File: src/rtl/round_controller_pkg.sv
// Shared encodings for the round controller and the player blocks: action codes,
// game-result codes and the controller's FSM states.
package round_controller_pkg;

  localparam logic [2:0] ACT_KICK   = 3'b000;
  localparam logic [2:0] ACT_PUNCH  = 3'b001;
  localparam logic [2:0] ACT_AWAIT  = 3'b010;
  localparam logic [2:0] ACT_JUMP   = 3'b011;
  localparam logic [2:0] ACT_LEFT1  = 3'b100;
  localparam logic [2:0] ACT_LEFT2  = 3'b101;
  localparam logic [2:0] ACT_RIGHT1 = 3'b110;
  localparam logic [2:0] ACT_RIGHT2 = 3'b111;

  localparam logic [1:0] WIN_NONE = 2'b00;
  localparam logic [1:0] WIN_P1   = 2'b01;
  localparam logic [1:0] WIN_P2   = 2'b10;
  localparam logic [1:0] WIN_DRAW = 2'b11;

  localparam logic [1:0] ST_COLLECT = 2'b00;
  localparam logic [1:0] ST_ISSUE   = 2'b01;
  localparam logic [1:0] ST_SETTLE  = 2'b10;
  localparam logic [1:0] ST_OVER    = 2'b11;

  // Game result implied by the post-round health pair; WIN_NONE means play on.
  function automatic logic [1:0] settle_result(input logic [1:0] h1, input logic [1:0] h2);
    logic [1:0] r;
    r = WIN_NONE;
    if (h1 == 2'b00 && h2 == 2'b00) r = WIN_DRAW;
    else if (h2 == 2'b00)           r = WIN_P1;
    else if (h1 == 2'b00)           r = WIN_P2;
    return r;
  endfunction

endpackage

File: src/rtl/round_controller_action_latch.sv
// Per-player action capture: first strobe of a round wins, a missing action
// defaults to await on timeout, and the committed flag is cleared between rounds.
module action_latch
  import round_controller_pkg::*;
(
  input  logic       clk,
  input  logic       reset,
  input  logic       sample_i,
  input  logic       btn_valid_i,
  input  logic [2:0] btn_code_i,
  input  logic       timeout_i,
  input  logic       clear_i,
  output logic       committed_o,
  output logic       commit_now_o,
  output logic [2:0] action_o
);

  logic       committed_q = 1'b0;
  logic       committed_d;
  logic [2:0] action_q = ACT_AWAIT;
  logic [2:0] action_d;
  logic       take;

  assign take = sample_i && btn_valid_i && !committed_q;

  always_comb begin
    committed_d = committed_q;
    action_d    = action_q;
    if (clear_i) begin
      // The action value is kept so the outputs hold until the next commit.
      committed_d = 1'b0;
    end else if (take) begin
      committed_d = 1'b1;
      action_d    = btn_code_i;
    end else if (timeout_i && !committed_q) begin
      committed_d = 1'b1;
      action_d    = ACT_AWAIT;
    end
  end

  always_ff @(posedge clk) begin
    if (reset) begin
      committed_q <= 1'b0;
      action_q    <= ACT_AWAIT;
    end else begin
      committed_q <= committed_d;
      action_q    <= action_d;
    end
  end

  assign committed_o  = committed_q;
  assign commit_now_o = committed_q | take;
  assign action_o     = action_q;

endmodule

File: src/rtl/round_controller.sv
// Two-player round sequencer: collects one action per player, issues them as a
// single strobe, then settles health to decide whether the game continues.
module round_controller
  import round_controller_pkg::*;
#(
  parameter int TIMEOUT = 16
) (
  input  logic       clk,
  input  logic       reset,
  input  logic       btn_valid1,
  input  logic [2:0] btn_code1,
  input  logic       btn_valid2,
  input  logic [2:0] btn_code2,
  input  logic [1:0] health1,
  input  logic [1:0] health2,
  output logic [2:0] action1,
  output logic [2:0] action2,
  output logic       actionEnable,
  output logic       isGameOver,
  output logic [1:0] winner,
  output logic [7:0] round_count
);

  localparam int TW = (TIMEOUT > 1) ? $clog2(TIMEOUT) : 1;
  localparam logic [TW-1:0] TMAX = TW'(TIMEOUT - 1);

  logic [1:0]    state_q = ST_COLLECT;
  logic [1:0]    state_d;
  logic [TW-1:0] timer_q = '0;
  logic [TW-1:0] timer_d;
  logic [7:0]    round_q = 8'd0;
  logic [7:0]    round_d;
  logic [1:0]    winner_q = WIN_NONE;
  logic [1:0]    winner_d;

  logic       in_collect, timeout, clear;
  logic       committed1, committed2, now1, now2;
  logic [1:0] result;

  assign in_collect = (state_q == ST_COLLECT);
  assign timeout    = in_collect && (timer_q == TMAX);
  assign result     = settle_result(health1, health2);
  assign clear      = (state_q == ST_SETTLE) && (result == WIN_NONE);

  action_latch u_latch1 (
    .clk          (clk),
    .reset        (reset),
    .sample_i     (in_collect),
    .btn_valid_i  (btn_valid1),
    .btn_code_i   (btn_code1),
    .timeout_i    (timeout),
    .clear_i      (clear),
    .committed_o  (committed1),
    .commit_now_o (now1),
    .action_o     (action1)
  );

  action_latch u_latch2 (
    .clk          (clk),
    .reset        (reset),
    .sample_i     (in_collect),
    .btn_valid_i  (btn_valid2),
    .btn_code_i   (btn_code2),
    .timeout_i    (timeout),
    .clear_i      (clear),
    .committed_o  (committed2),
    .commit_now_o (now2),
    .action_o     (action2)
  );

  always_comb begin
    state_d  = state_q;
    timer_d  = timer_q;
    round_d  = round_q;
    winner_d = winner_q;
    case (state_q)
      ST_COLLECT: begin
        if ((now1 && now2) || timeout) begin
          // Count on entry so round_count already reflects the round being issued.
          state_d = ST_ISSUE;
          if (round_q != 8'hFF) round_d = round_q + 8'd1;
        end else begin
          timer_d = timer_q + TW'(1);
        end
      end
      ST_ISSUE: state_d = ST_SETTLE;
      ST_SETTLE: begin
        if (result != WIN_NONE) begin
          state_d  = ST_OVER;
          winner_d = result;
        end else begin
          state_d = ST_COLLECT;
          timer_d = '0;
        end
      end
      ST_OVER: state_d = ST_OVER;
      default: state_d = ST_COLLECT;
    endcase
  end

  always_ff @(posedge clk) begin
    if (reset) begin
      state_q  <= ST_COLLECT;
      timer_q  <= '0;
      round_q  <= 8'd0;
      winner_q <= WIN_NONE;
    end else begin
      state_q  <= state_d;
      timer_q  <= timer_d;
      round_q  <= round_d;
      winner_q <= winner_d;
    end
  end

  assign actionEnable = (state_q == ST_ISSUE);
  assign isGameOver   = (state_q == ST_OVER);
  assign winner       = winner_q;
  assign round_count  = round_q;

endmodule

File: config.mk
export PLATFORM = ihp-sg13g2
export DESIGN_NAME = round_controller
export DESIGN_NICKNAME = d
export VERILOG_FILES = /design/src/rtl/round_controller_pkg.sv /design/src/rtl/round_controller_action_latch.sv /design/src/rtl/round_controller.sv
export SDC_FILE = /design/constraint.sdc
export NUM_CORES = 1
export LEC_CHECK = 0
export ABC_AREA = 1
export BUFFER_PORTS_ARGS = -buffer_cell sg13g2_buf_2
export CORE_UTILIZATION = 59
export DETAILED_ROUTE_END_ITERATION = 8
export GPL_TIMING_DRIVEN = 0
export PLACE_DENSITY = 0.95
export SETUP_SLACK_MARGIN = 0.02
export SYNTH_ARGS = -nofsm -noshare
export SYNTH_HDL_FRONTEND = slang
export SYNTH_HIERARCHICAL = 1
export SYNTH_SLANG_ARGS = --single-unit
File: constraint.sdc
create_clock -name clk -period 3.1 [get_ports clk]
set_clock_uncertainty 0.15 [all_clocks]
set_input_delay 0.775 -clock clk [delete_from_list [all_inputs] [get_ports clk]]
set_output_delay 0.775 -clock clk [all_outputs]
set_load 0.02 [all_outputs]
==> results of run 1 <==
==> cell usage in the layout (no fill, tap or decap), drive strengths merged, types with 3 or more instances in the layout <==
cell type and instances:
o21ai 3, dfrbpq 24, inv 34, nor3 5, a21oi 17, tiehi 24
nand2 49, nand2b 3, nor2 27, buf 41, nand3 14
==> where the power goes <==
group          switching (W)  internal (W)
registers          0.0000292      0.000496
clock network      0.0000604     0.0000323
logic               0.000170      0.000102
==> worst min path at each step <==
stage / end / slack [ns] / depth (start not counted)
5_1_grt: winner[1] / 0.18 / 2
3_3_place_gp: u_latch1/action_o[0] / 0.13 / 2
3_5_place_dp: u_latch2/action_o[2] / 0.14 / 2
6_report: winner[1] / 0.16 / 2
4_1_cts: u_latch2/action_o[2] / 0.16 / 2
2_1_floorplan: timer_q[2] / 0.13 / 2
==> worst register-to-register path: stages, from the launching register on <==
cell and delay [ns]:
dfrbpq_1 0.21, nor2_1 0.23, nand2_2 0.14, nand2_1 0.08, nand2_1 0.12, a21oi_2 0.13, buf_8 0.10, buf_1 0.14
nand3_1 0.13, nor2_1 0.08, nor2_1 0.05
==> layout make-up <==
class	instances	area, um2	share of cell area
buffer	1	23.6	0.00793
clock buffer	5	45.4	0.0152
inverter	34	187	0.0628
multi-input combinational	124	1060	0.356
sequential	24	1180	0.395
tie	24	174	0.0585
timing repair buffer	35	310	0.104
==> state kept, by name, indices dropped and copies added, names as in the netlist <==
name                  cells
round_count               8
state_q                   2
timer_q                   4
u_latch1/action_o         3
u_latch1/committed_o      1
u_latch2/action_o         3
u_latch2/committed_o      1
winner                    2
==> stage by stage <==
step                      instances  cell area, um2  setup WS, ns  hold slack [ns]   util
final                           247            2980          1.31            0.159  0.765
after global routing            247            2980          1.25            0.176  0.765
after CTS                       247            2980          1.32            0.164  0.765
after detailed placement        242            2930          1.11            0.142  0.753
after global placement          238            2900          1.28            0.130  0.746
after floorplan                 207            2620          1.44            0.131      -
==> cell families after synthesis <==
| group | after synthesis |
|---|---|
| buffers and inverters | 35 |
| and+or+nand+nor | 104 |
| other | 3 |
| AOI/OAI and AO/OA | 20 |
| DFF | 24 |
==> layer usage <==
metal,vias up,global-route usage,wire length (um)
Metal5,-,0,0
Metal4,0,0,40
Metal3,16,0.0863,1510
Metal2,506,0.163,2380
Metal1,692,-,-
==> results.toml, run 1 <==
[run_status]
status = "finished, final reports clean"

[hold_path]
min_from = "winner[1]"
min_path_type = "register to register"

[synthesis]
seq_area_frac_synth = 0.476
synth.mux.area_fraction = 0
syn_inst = 186
synth-seq-cells = 24
synth.cell_area_um2 = 2470
yosys.area.top_type = "dfrbpq_1"
synth_area_per_cell_um2 = 13.3
synth-simple-area-share = 0.354
synth-compound-area-share = 0.0757
ys_top_cells_by_count = "nand2_1 (41), inv_1 (33), dfrbpq_1 (24), nor2_1 (22), a21oi_1 (16)"
yosys_warnings = 5
synth_comb_area_leader = "simple AND/OR/NAND/NOR gates"
ys.flop_type = "dfrbpq_1"
synth_top_area_frac = 0.476
synth.distinct_cells = 20
synth_area_leaders = "dfrbpq_1 (48%), nand2_1 (12%), inv_1 (7.3%), nor2_1 (6.5%), a21oi_1 (5.9%)"
synth_xor_area_frac = 0
synth.most_common_cell = "nand2_1"

[worst_setup_path]
crit_path_end = "round_count[6]"
end_kind = "register"
worst-r2r-setup-slack_ns = 1.44
max_stage_delay_ns = 0.14
reg2reg_depth = 10
r2r_end = "round_count[6]"
cp_num_buf_inv = 3
cp_data_arrival_time_ns = 1.74
critPathMaxFanout = 8
crit_type = "primary input to register"
startpoint = "btn_valid2"
crit_cells = 10
slowest_stage = "buf_1"
worstPathRequired_ns = 3.04
crit_family = "simple AND/OR/NAND/NOR gates"
worst_r2r_startpoint = "state_q[0]"
start_kind = "primary input"
crit_chain = "buf_2 > nand2_2 > nand2_1 > nand2_1 > a21oi_2 > buf_8 > buf_1 > nand3_1 > nor2_1 > nor2_1"

[drt]
drt-total-wl_mm = 3.93
postRouteAntennaNets = 0
route.detailed.drc = 0
vias_per_cell = 4.91
first_pass_iters = 4
wl_per_cell_um = 15.9
num_vias = 1214
drt_iter0_markers = 64

[timing]
worst_pin_slew_ns = 0.297
setup-violations-final = 0
final.setup.tns_ns = 0
timing.fmax_mhz = 557
finalHoldViolCount = 0
fanout_violations = 0
finalCriticalPeriod_ns = 1.79
slew_headroom = 0.881
rsz0062_at_grt = "no"
slew_viol_final = 0
fin_crit_sh = 0.579

[clocking]
cts_sinks = 24
cts_tree = "built"
ctsHoldBuffers = 0
h-tree-depth = 2
worstSkewPairLatency_ns = 0.20
numCtsBuffers = 5
cts.clk_slew.worst_paths_ns = 0.07
root_buffer = "buf_2"
clockBufferDepth = 2
cts_setup_buffers = 0
cts_resized = 0

[layout]
diodes = 0
drive_above_1_share = 0.215
area_growth_pct = 20.6
nNetsFinal = 263
n_fill_cell = 190

[pwr]
vdd_drop_max_mv = 5.49
p_leak_nw = 70.1
p_per_area_nw_per_um2 = 299
power_w = 0.000890

[place]
hpwlAfterDp_mm = 3.27
numPortBuffers = 31
gp_congestion = 0.470

[die]
num_rows = 16
initial_core_util = 0.634
io_pins = 32
die_y_um = 99.7
taps = 0
dieWidth_um = 99.7
dieArea_um2 = 9930
coreArea_um2 = 3890

[job]
max_cap_violations = 0

[global_route]
antenna_found_initial = 0
grt.overflow.total = 0
grt_pass1_wl_mm = 6.42
grt_start_max_net_pins = 9
grt.total_usage = 0.0598
grt_pass1_vias = 1203
Power figures use the tool's default switching activity.
==> run 2: changes to the inputs <==
ABC_AREA = 0   (was 1)
CORE_UTILIZATION = 49   (was 59)
PLACE_DENSITY = 0.87   (was 0.95)
clock period = 1.6 ns   (was 3.1 ns; I/O delays follow)
==> run 2 against run 1 <==
Cell count down 12%. Synthesized cell count is 20% lower. First-iteration DRC count grew to 3.2 times the previous value. Sequential power grew 71%. Utilization shrank 11 points. Worst hold slack improved by 0.0020 ns.
==> results.toml, run 2 <==
[timing]
worst_pin_slew_ns = 0.569
setup-violations-final = 0
fin_crit_sh = 0.952
slew_headroom = 0.773
fanout_violations = 0
finalHoldViolCount = 0
rsz0062_at_grt = "no"
timing.fmax_mhz = 657
slew_viol_final = 0
final.setup.tns_ns = 0
whs_ns = 0.161
finalCriticalPeriod_ns = 1.52

[synthesis]
seq_area_frac_synth = 0.503
synth.cell_area_um2 = 2340
synth_area_leaders = "dfrbpq_1 (50%), a21oi_1 (7.0%), o21ai_1 (4.7%), nor2_1 (4.3%), nand2_1 (3.1%)"
yosys.area.top_type = "dfrbpq_1"
ys.flop_type = "dfrbpq_1"
ys_top_cells_by_count = "dfrbpq_1 (24), a21oi_1 (18), nor2_1 (14), inv_1 (13), o21ai_1 (12)"
synth.most_common_cell = "dfrbpq_1"
synth_area_per_cell_um2 = 15.7
yosys_warnings = 5
synth-seq-cells = 24
syn_inst = 149
synth_top_area_frac = 0.503
synth.distinct_cells = 28

[worst_setup_path]
cp_data_arrival_time_ns = 1.45
reg2reg_depth = 9
worst_r2r_startpoint = "state_q[0]"
crit_type = "register to register"
end_kind = "register"
worst-r2r-setup-slack_ns = 0.08
critPathMaxFanout = 7
start_kind = "register"
r2r_end = "round_count[3]"
worstPathRequired_ns = 1.53

[pwr]
netSwitchingFraction = 0.226
pwr-share-comb = 0.196
seq_power_share = 0.668
internal-power_w = 0.00104
p_leak_nw = 105
p_per_area_nw_per_um2 = 463
vdd_drop_max_mv = 3.36
switchingPower_w = 0.000305
clkPwrFrac = 0.136

[drt]
drt_iter0_markers = 203
vias_per_cell = 5.87
first_pass_iters = 4
num_vias = 1273
route.detailed.drc = 0
dr_wl_metal4_um = 216
wl_metal2_mm = 2.67
highest_layer = "Metal4"
dr_wl_metal3_mm = 1.75
wl_per_cell_um = 21.3
postRouteAntennaNets = 0
drt-total-wl_mm = 4.63

[global_route]
antenna_found_initial = 0
grt.total_usage = 0.0618
grt.overflow.total = 0
grt_start_max_net_pins = 9
grt_pass1_wl_mm = 7.35
grt_pass1_vias = 1180

[die]
io_pins = 32
dieArea_um2 = 10800
taps = 0
num_rows = 17
coreArea_um2 = 4410
initial_core_util = 0.530
dieWidth_um = 104
die_y_um = 104

[clocking]
root_buffer = "buf_2"
numCtsBuffers = 5
cts_sinks = 24
h-tree-depth = 2
ctsHoldBuffers = 0
worstSkewPairLatency_ns = 0.20
clockBufferDepth = 2
cts_tree = "built"
cts.clk_slew.worst_paths_ns = 0.07

[job]
max_cap_violations = 0

[layout]
area_growth_pct = 24.4
final_common_cell = "buf_2"
layout_common_cells = "buf_2 (36), tiehi (24), dfrbpq_1 (22)"
largest_reg_flops = 8
drive_above_1_share = 0.226
diodes = 0
nNetsFinal = 233

[run_status]
status = "finished, final reports clean"

[hold_path]
min_delay_worst_endpoint = "round_count[1]"
min_from = "round_count[1]"
whs_path_depth = 2
min_path_type = "register to register"

[place]
hpwlAfterDp_mm = 3.76
numPortBuffers = 31
gp_congestion = 0.487
-- run 2: what timing repair did --
item / CTS / global route
resized for setup: 4 / 1
setup buffers: 2 / 6
setup endpoints to repair: 5 / 5
cloned: 0 / 0
pin swaps: 2 / 4
-- run 2: cells by family after synthesis --
group | Yosys count | synth area share
flip-flops | 24 | 0.503
multiplexers | 2 | 0.0155
AND/OR/NAND/NOR | 69 | 0.282
other | 3 | 0.00931
AO/OA/AOI/OAI | 36 | 0.151
buffers and inverters | 15 | 0.0396
-- run 2: routing by layer --
layer / up-vias / GRT usage
Metal1: 657 / -
Metal2: 574 / 0.178
Metal3: 42 / 0.0801
Metal4: 0 / 0.00225
Metal5: - / 0
-- run 2: worst max-delay path by stage --
stage | startpoint | endpoint
6_report | state_q[0] | round_count[3]
2_1_floorplan | state_q[1] | round_count[3]
3_5_place_dp | state_q[1] | round_count[3]
5_1_grt | state_q[0] | round_count[5]
4_1_cts | state_q[1] | round_count[3]
3_3_place_gp | state_q[1] | round_count[3]
-- run 2: layout make-up --
type / instances / area, um2
multi-input combinational: 107 / 1050
fill: 232 / 1500
clock buffer: 5 / 45.4
timing repair buffer: 42 / 361
buffer: 2 / 21.8
sequential: 24 / 1180
tie: 24 / 174
inverter: 13 / 76.2
-- run 2: stage by stage --
stage	total power [W]	cell area [um2]	worst slack [ns]	util	instances
floorplan	0.00107	2490	0.0598	-	170
global placement	0.00114	2770	-0.0657	0.629	201
detailed placement	0.00115	2790	-0.0920	0.633	204
CTS	0.00133	2860	0.0432	0.649	211
global route	0.00141	2910	0.0100	0.660	217
finish	0.00135	2910	0.0768	0.660	217
-- run 2: worst max-delay path, cell delays in order (launching register included) --
cell and delay (ns):
dfrbpq_2 0.21, or2_2 0.17, inv_4 0.05, and2_2 0.11, or2_2 0.08, nand2_2 0.07, a21o_1 0.12, buf_4 0.10
nor4_2 0.15, mux2_1 0.18
-- run 2: power by group through the flow --
stage / clock network, W / registers, W / logic, W
6_report: 0.000183 / 0.000900 / 0.000264
4_1_cts: 0.000188 / 0.000900 / 0.000245
3_5_place_dp: 0 / 0.000915 / 0.000238
2_1_floorplan: 0 / 0.000922 / 0.000152
5_1_grt: 0.000213 / 0.000903 / 0.000291
3_3_place_gp: 0 / 0.000911 / 0.000224
==> run 3: changes to the inputs <==
CAP_MARGIN = 20   (was default)
CORE_UTILIZATION = 58   (was 49)
PLACE_DENSITY = 0.95   (was 0.87)
clock period = 1.9 ns   (was 1.6 ns; I/O delays follow)
==> run 3 against run 2 <==
Die area shrank 10%. Via count rose by 1.2%. Worst hold slack improved by 0.0027 ns. Utilization up 8.7 points. Global-route usage grew 1.2 points. Critical path type unchanged. Non-clock buffer count fell by 8. Sequential share of layout area increased by 0.88 points. Total power decreased by 17%. Design area fell by 2.4%.
==> results.toml, run 3 (synthesized netlist as in run 2, its figures left out) <==
[drt]
dr_wl_metal4_um = 572
postRouteAntennaNets = 0
wl_metal2_mm = 2.66
drt-total-wl_mm = 4.77
first_pass_iters = 4
dr_wl_metal3_mm = 1.54
num_vias = 1288
vias_per_cell = 6.16
route.detailed.drc = 0
wl_per_cell_um = 22.8
drt_iter0_markers = 196

[die]
num_rows = 16
dieWidth_um = 98.5
dieArea_um2 = 9700
taps = 0
coreArea_um2 = 3800
io_pins = 32
die_y_um = 98.5
initial_core_util = 0.615

[layout]
drive_above_1_share = 0.215
final_cells = 209
largest_reg_flops = 8
area_growth_pct = 21.4
utilization = 0.747
final_common_cell = "buf_2"
nNetsFinal = 225
diodes = 0
layout_common_cells = "buf_2 (36), dfrbpq_1 (24), tiehi (24)"

[clocking]
clockBufferDepth = 2
cts_sinks = 24
numCtsBuffers = 5
cts_tree = "built"
cts_setup_buffers = 0
worstSkewPairLatency_ns = 0.21
cts_resized = 0
cts.clk_slew.worst_paths_ns = 0.07
ctsHoldBuffers = 0
h-tree-depth = 2
root_buffer = "buf_2"

[pwr]
netSwitchingFraction = 0.228
switchingPower_w = 0.000256
internal-power_w = 0.000864
p_leak_nw = 73.2
clkPwrFrac = 0.140
power_w = 0.00112
vdd_drop_max_mv = 3.15
pwr-share-comb = 0.183
seq_power_share = 0.678
p_per_area_nw_per_um2 = 394

[timing]
slew_headroom = 0.763
fanout_violations = 0
whs_ns = 0.164
worst_pin_slew_ns = 0.593
rsz0062_at_grt = "no"
finalHoldViolCount = 0
final.setup.tns_ns = 0
slew_viol_final = 0
finalCriticalPeriod_ns = 1.76
setup-violations-final = 0
timing.fmax_mhz = 569
fin_crit_sh = 0.925

[run_status]
status = "finished, final reports clean"

[worst_setup_path]
crit_chain = "or2_2 > inv_1 > and2_2 > or2_2 > nand2_1 > a21o_1 > buf_4 > nor4_2 > mux2_1"
cp_data_arrival_time_ns = 1.71
slowest_stage = "dfrbpq_1"
crit_type = "register to register"
crit_top_cell = "or2_2"
max_stage_delay_ns = 0.23
start_kind = "register"
critPathMaxFanout = 7
end_kind = "register"
worstPathRequired_ns = 1.85

[place]
dp_cells = 204
gp_congestion = 0.470
hpwlAfterDp_mm = 3.86
numPortBuffers = 31

[global_route]
grt_pass1_wl_mm = 7.69
antenna_found_initial = 0
grt.overflow.total = 0
grt.total_usage = 0.0741
grt_pass1_vias = 1235
grt_start_max_net_pins = 9

[hold_path]
min_path_type = "register to register"

[job]
max_cap_violations = 0
-- run 3: cell types whose count changed in the layout (fill, tap and decap cells not counted) --
cell	delta
buf_1	-8
dfrbpq_1	+2
dfrbpq_2	-2
inv_4	-1
inv_1	+1
nand2_1	+1
nand2_2	-1
-- run 3: critical path, delay by kind of cell (launching register included) --
family / cells / cell delay (ns)
compound gates: 1 / 0.13
mux: 1 / 0.20
buf+inv: 2 / 0.23
simple gates: 5 / 0.72
flops: 1 / 0.23
-- run 3: area by class of cell --
class / instances / area [um2]
clock buffers: 5 / 45.4
fillers: 176 / 963
multi-input cells: 107 / 1050
inverters: 13 / 70.8
tie cells: 24 / 174
flip-flops and latches: 24 / 1180
repair buffers: 34 / 303
plain buffers: 2 / 21.8
-- run 3: final timing paths --
path | from | to | slack, ns | cells past startpoint
setup / recovery | state_q[1] | round_count[3] | 0.14 | 9
hold / removal | u_latch2/action_o[0] | u_latch2/action_o[0] | 0.16 | 2
setup reg to reg | state_q[1] | round_count[3] | 0.14 | 9
hold reg to reg | u_latch2/action_o[0] | u_latch2/action_o[0] | 0.16 | 2
-- run 3: through the flow --
| stage | setup slack [ns] | instance area, um2 |
|---|---|---|
| finish | 0.142 | 2840 |
| global placement | 0.219 | 2770 |
| CTS | 0.156 | 2840 |
| floorplan | 0.343 | 2490 |
| global route | 0.0248 | 2840 |
| detailed placement | 0.105 | 2790 |
-- run 3: metal layers --
metal / vias up / track usage / part of all wire
Metal1: 641 / - / -
Metal4: 0 / 0.00928 / 0.12
Metal2: 560 / 0.219 / 0.56
Metal5: - / 0 / 0
Metal3: 87 / 0.0870 / 0.32
-- run 3: power by group through the flow --
stage,Sequential [W],Combinational (W),Clock [W]
4_1_cts,0.000759,0.000202,0.000158
6_report,0.000759,0.000205,0.000157
3_3_place_gp,0.000769,0.000187,0
3_5_place_dp,0.000772,0.000200,0
2_1_floorplan,0.000776,0.000128,0
5_1_grt,0.000762,0.000228,0.000176
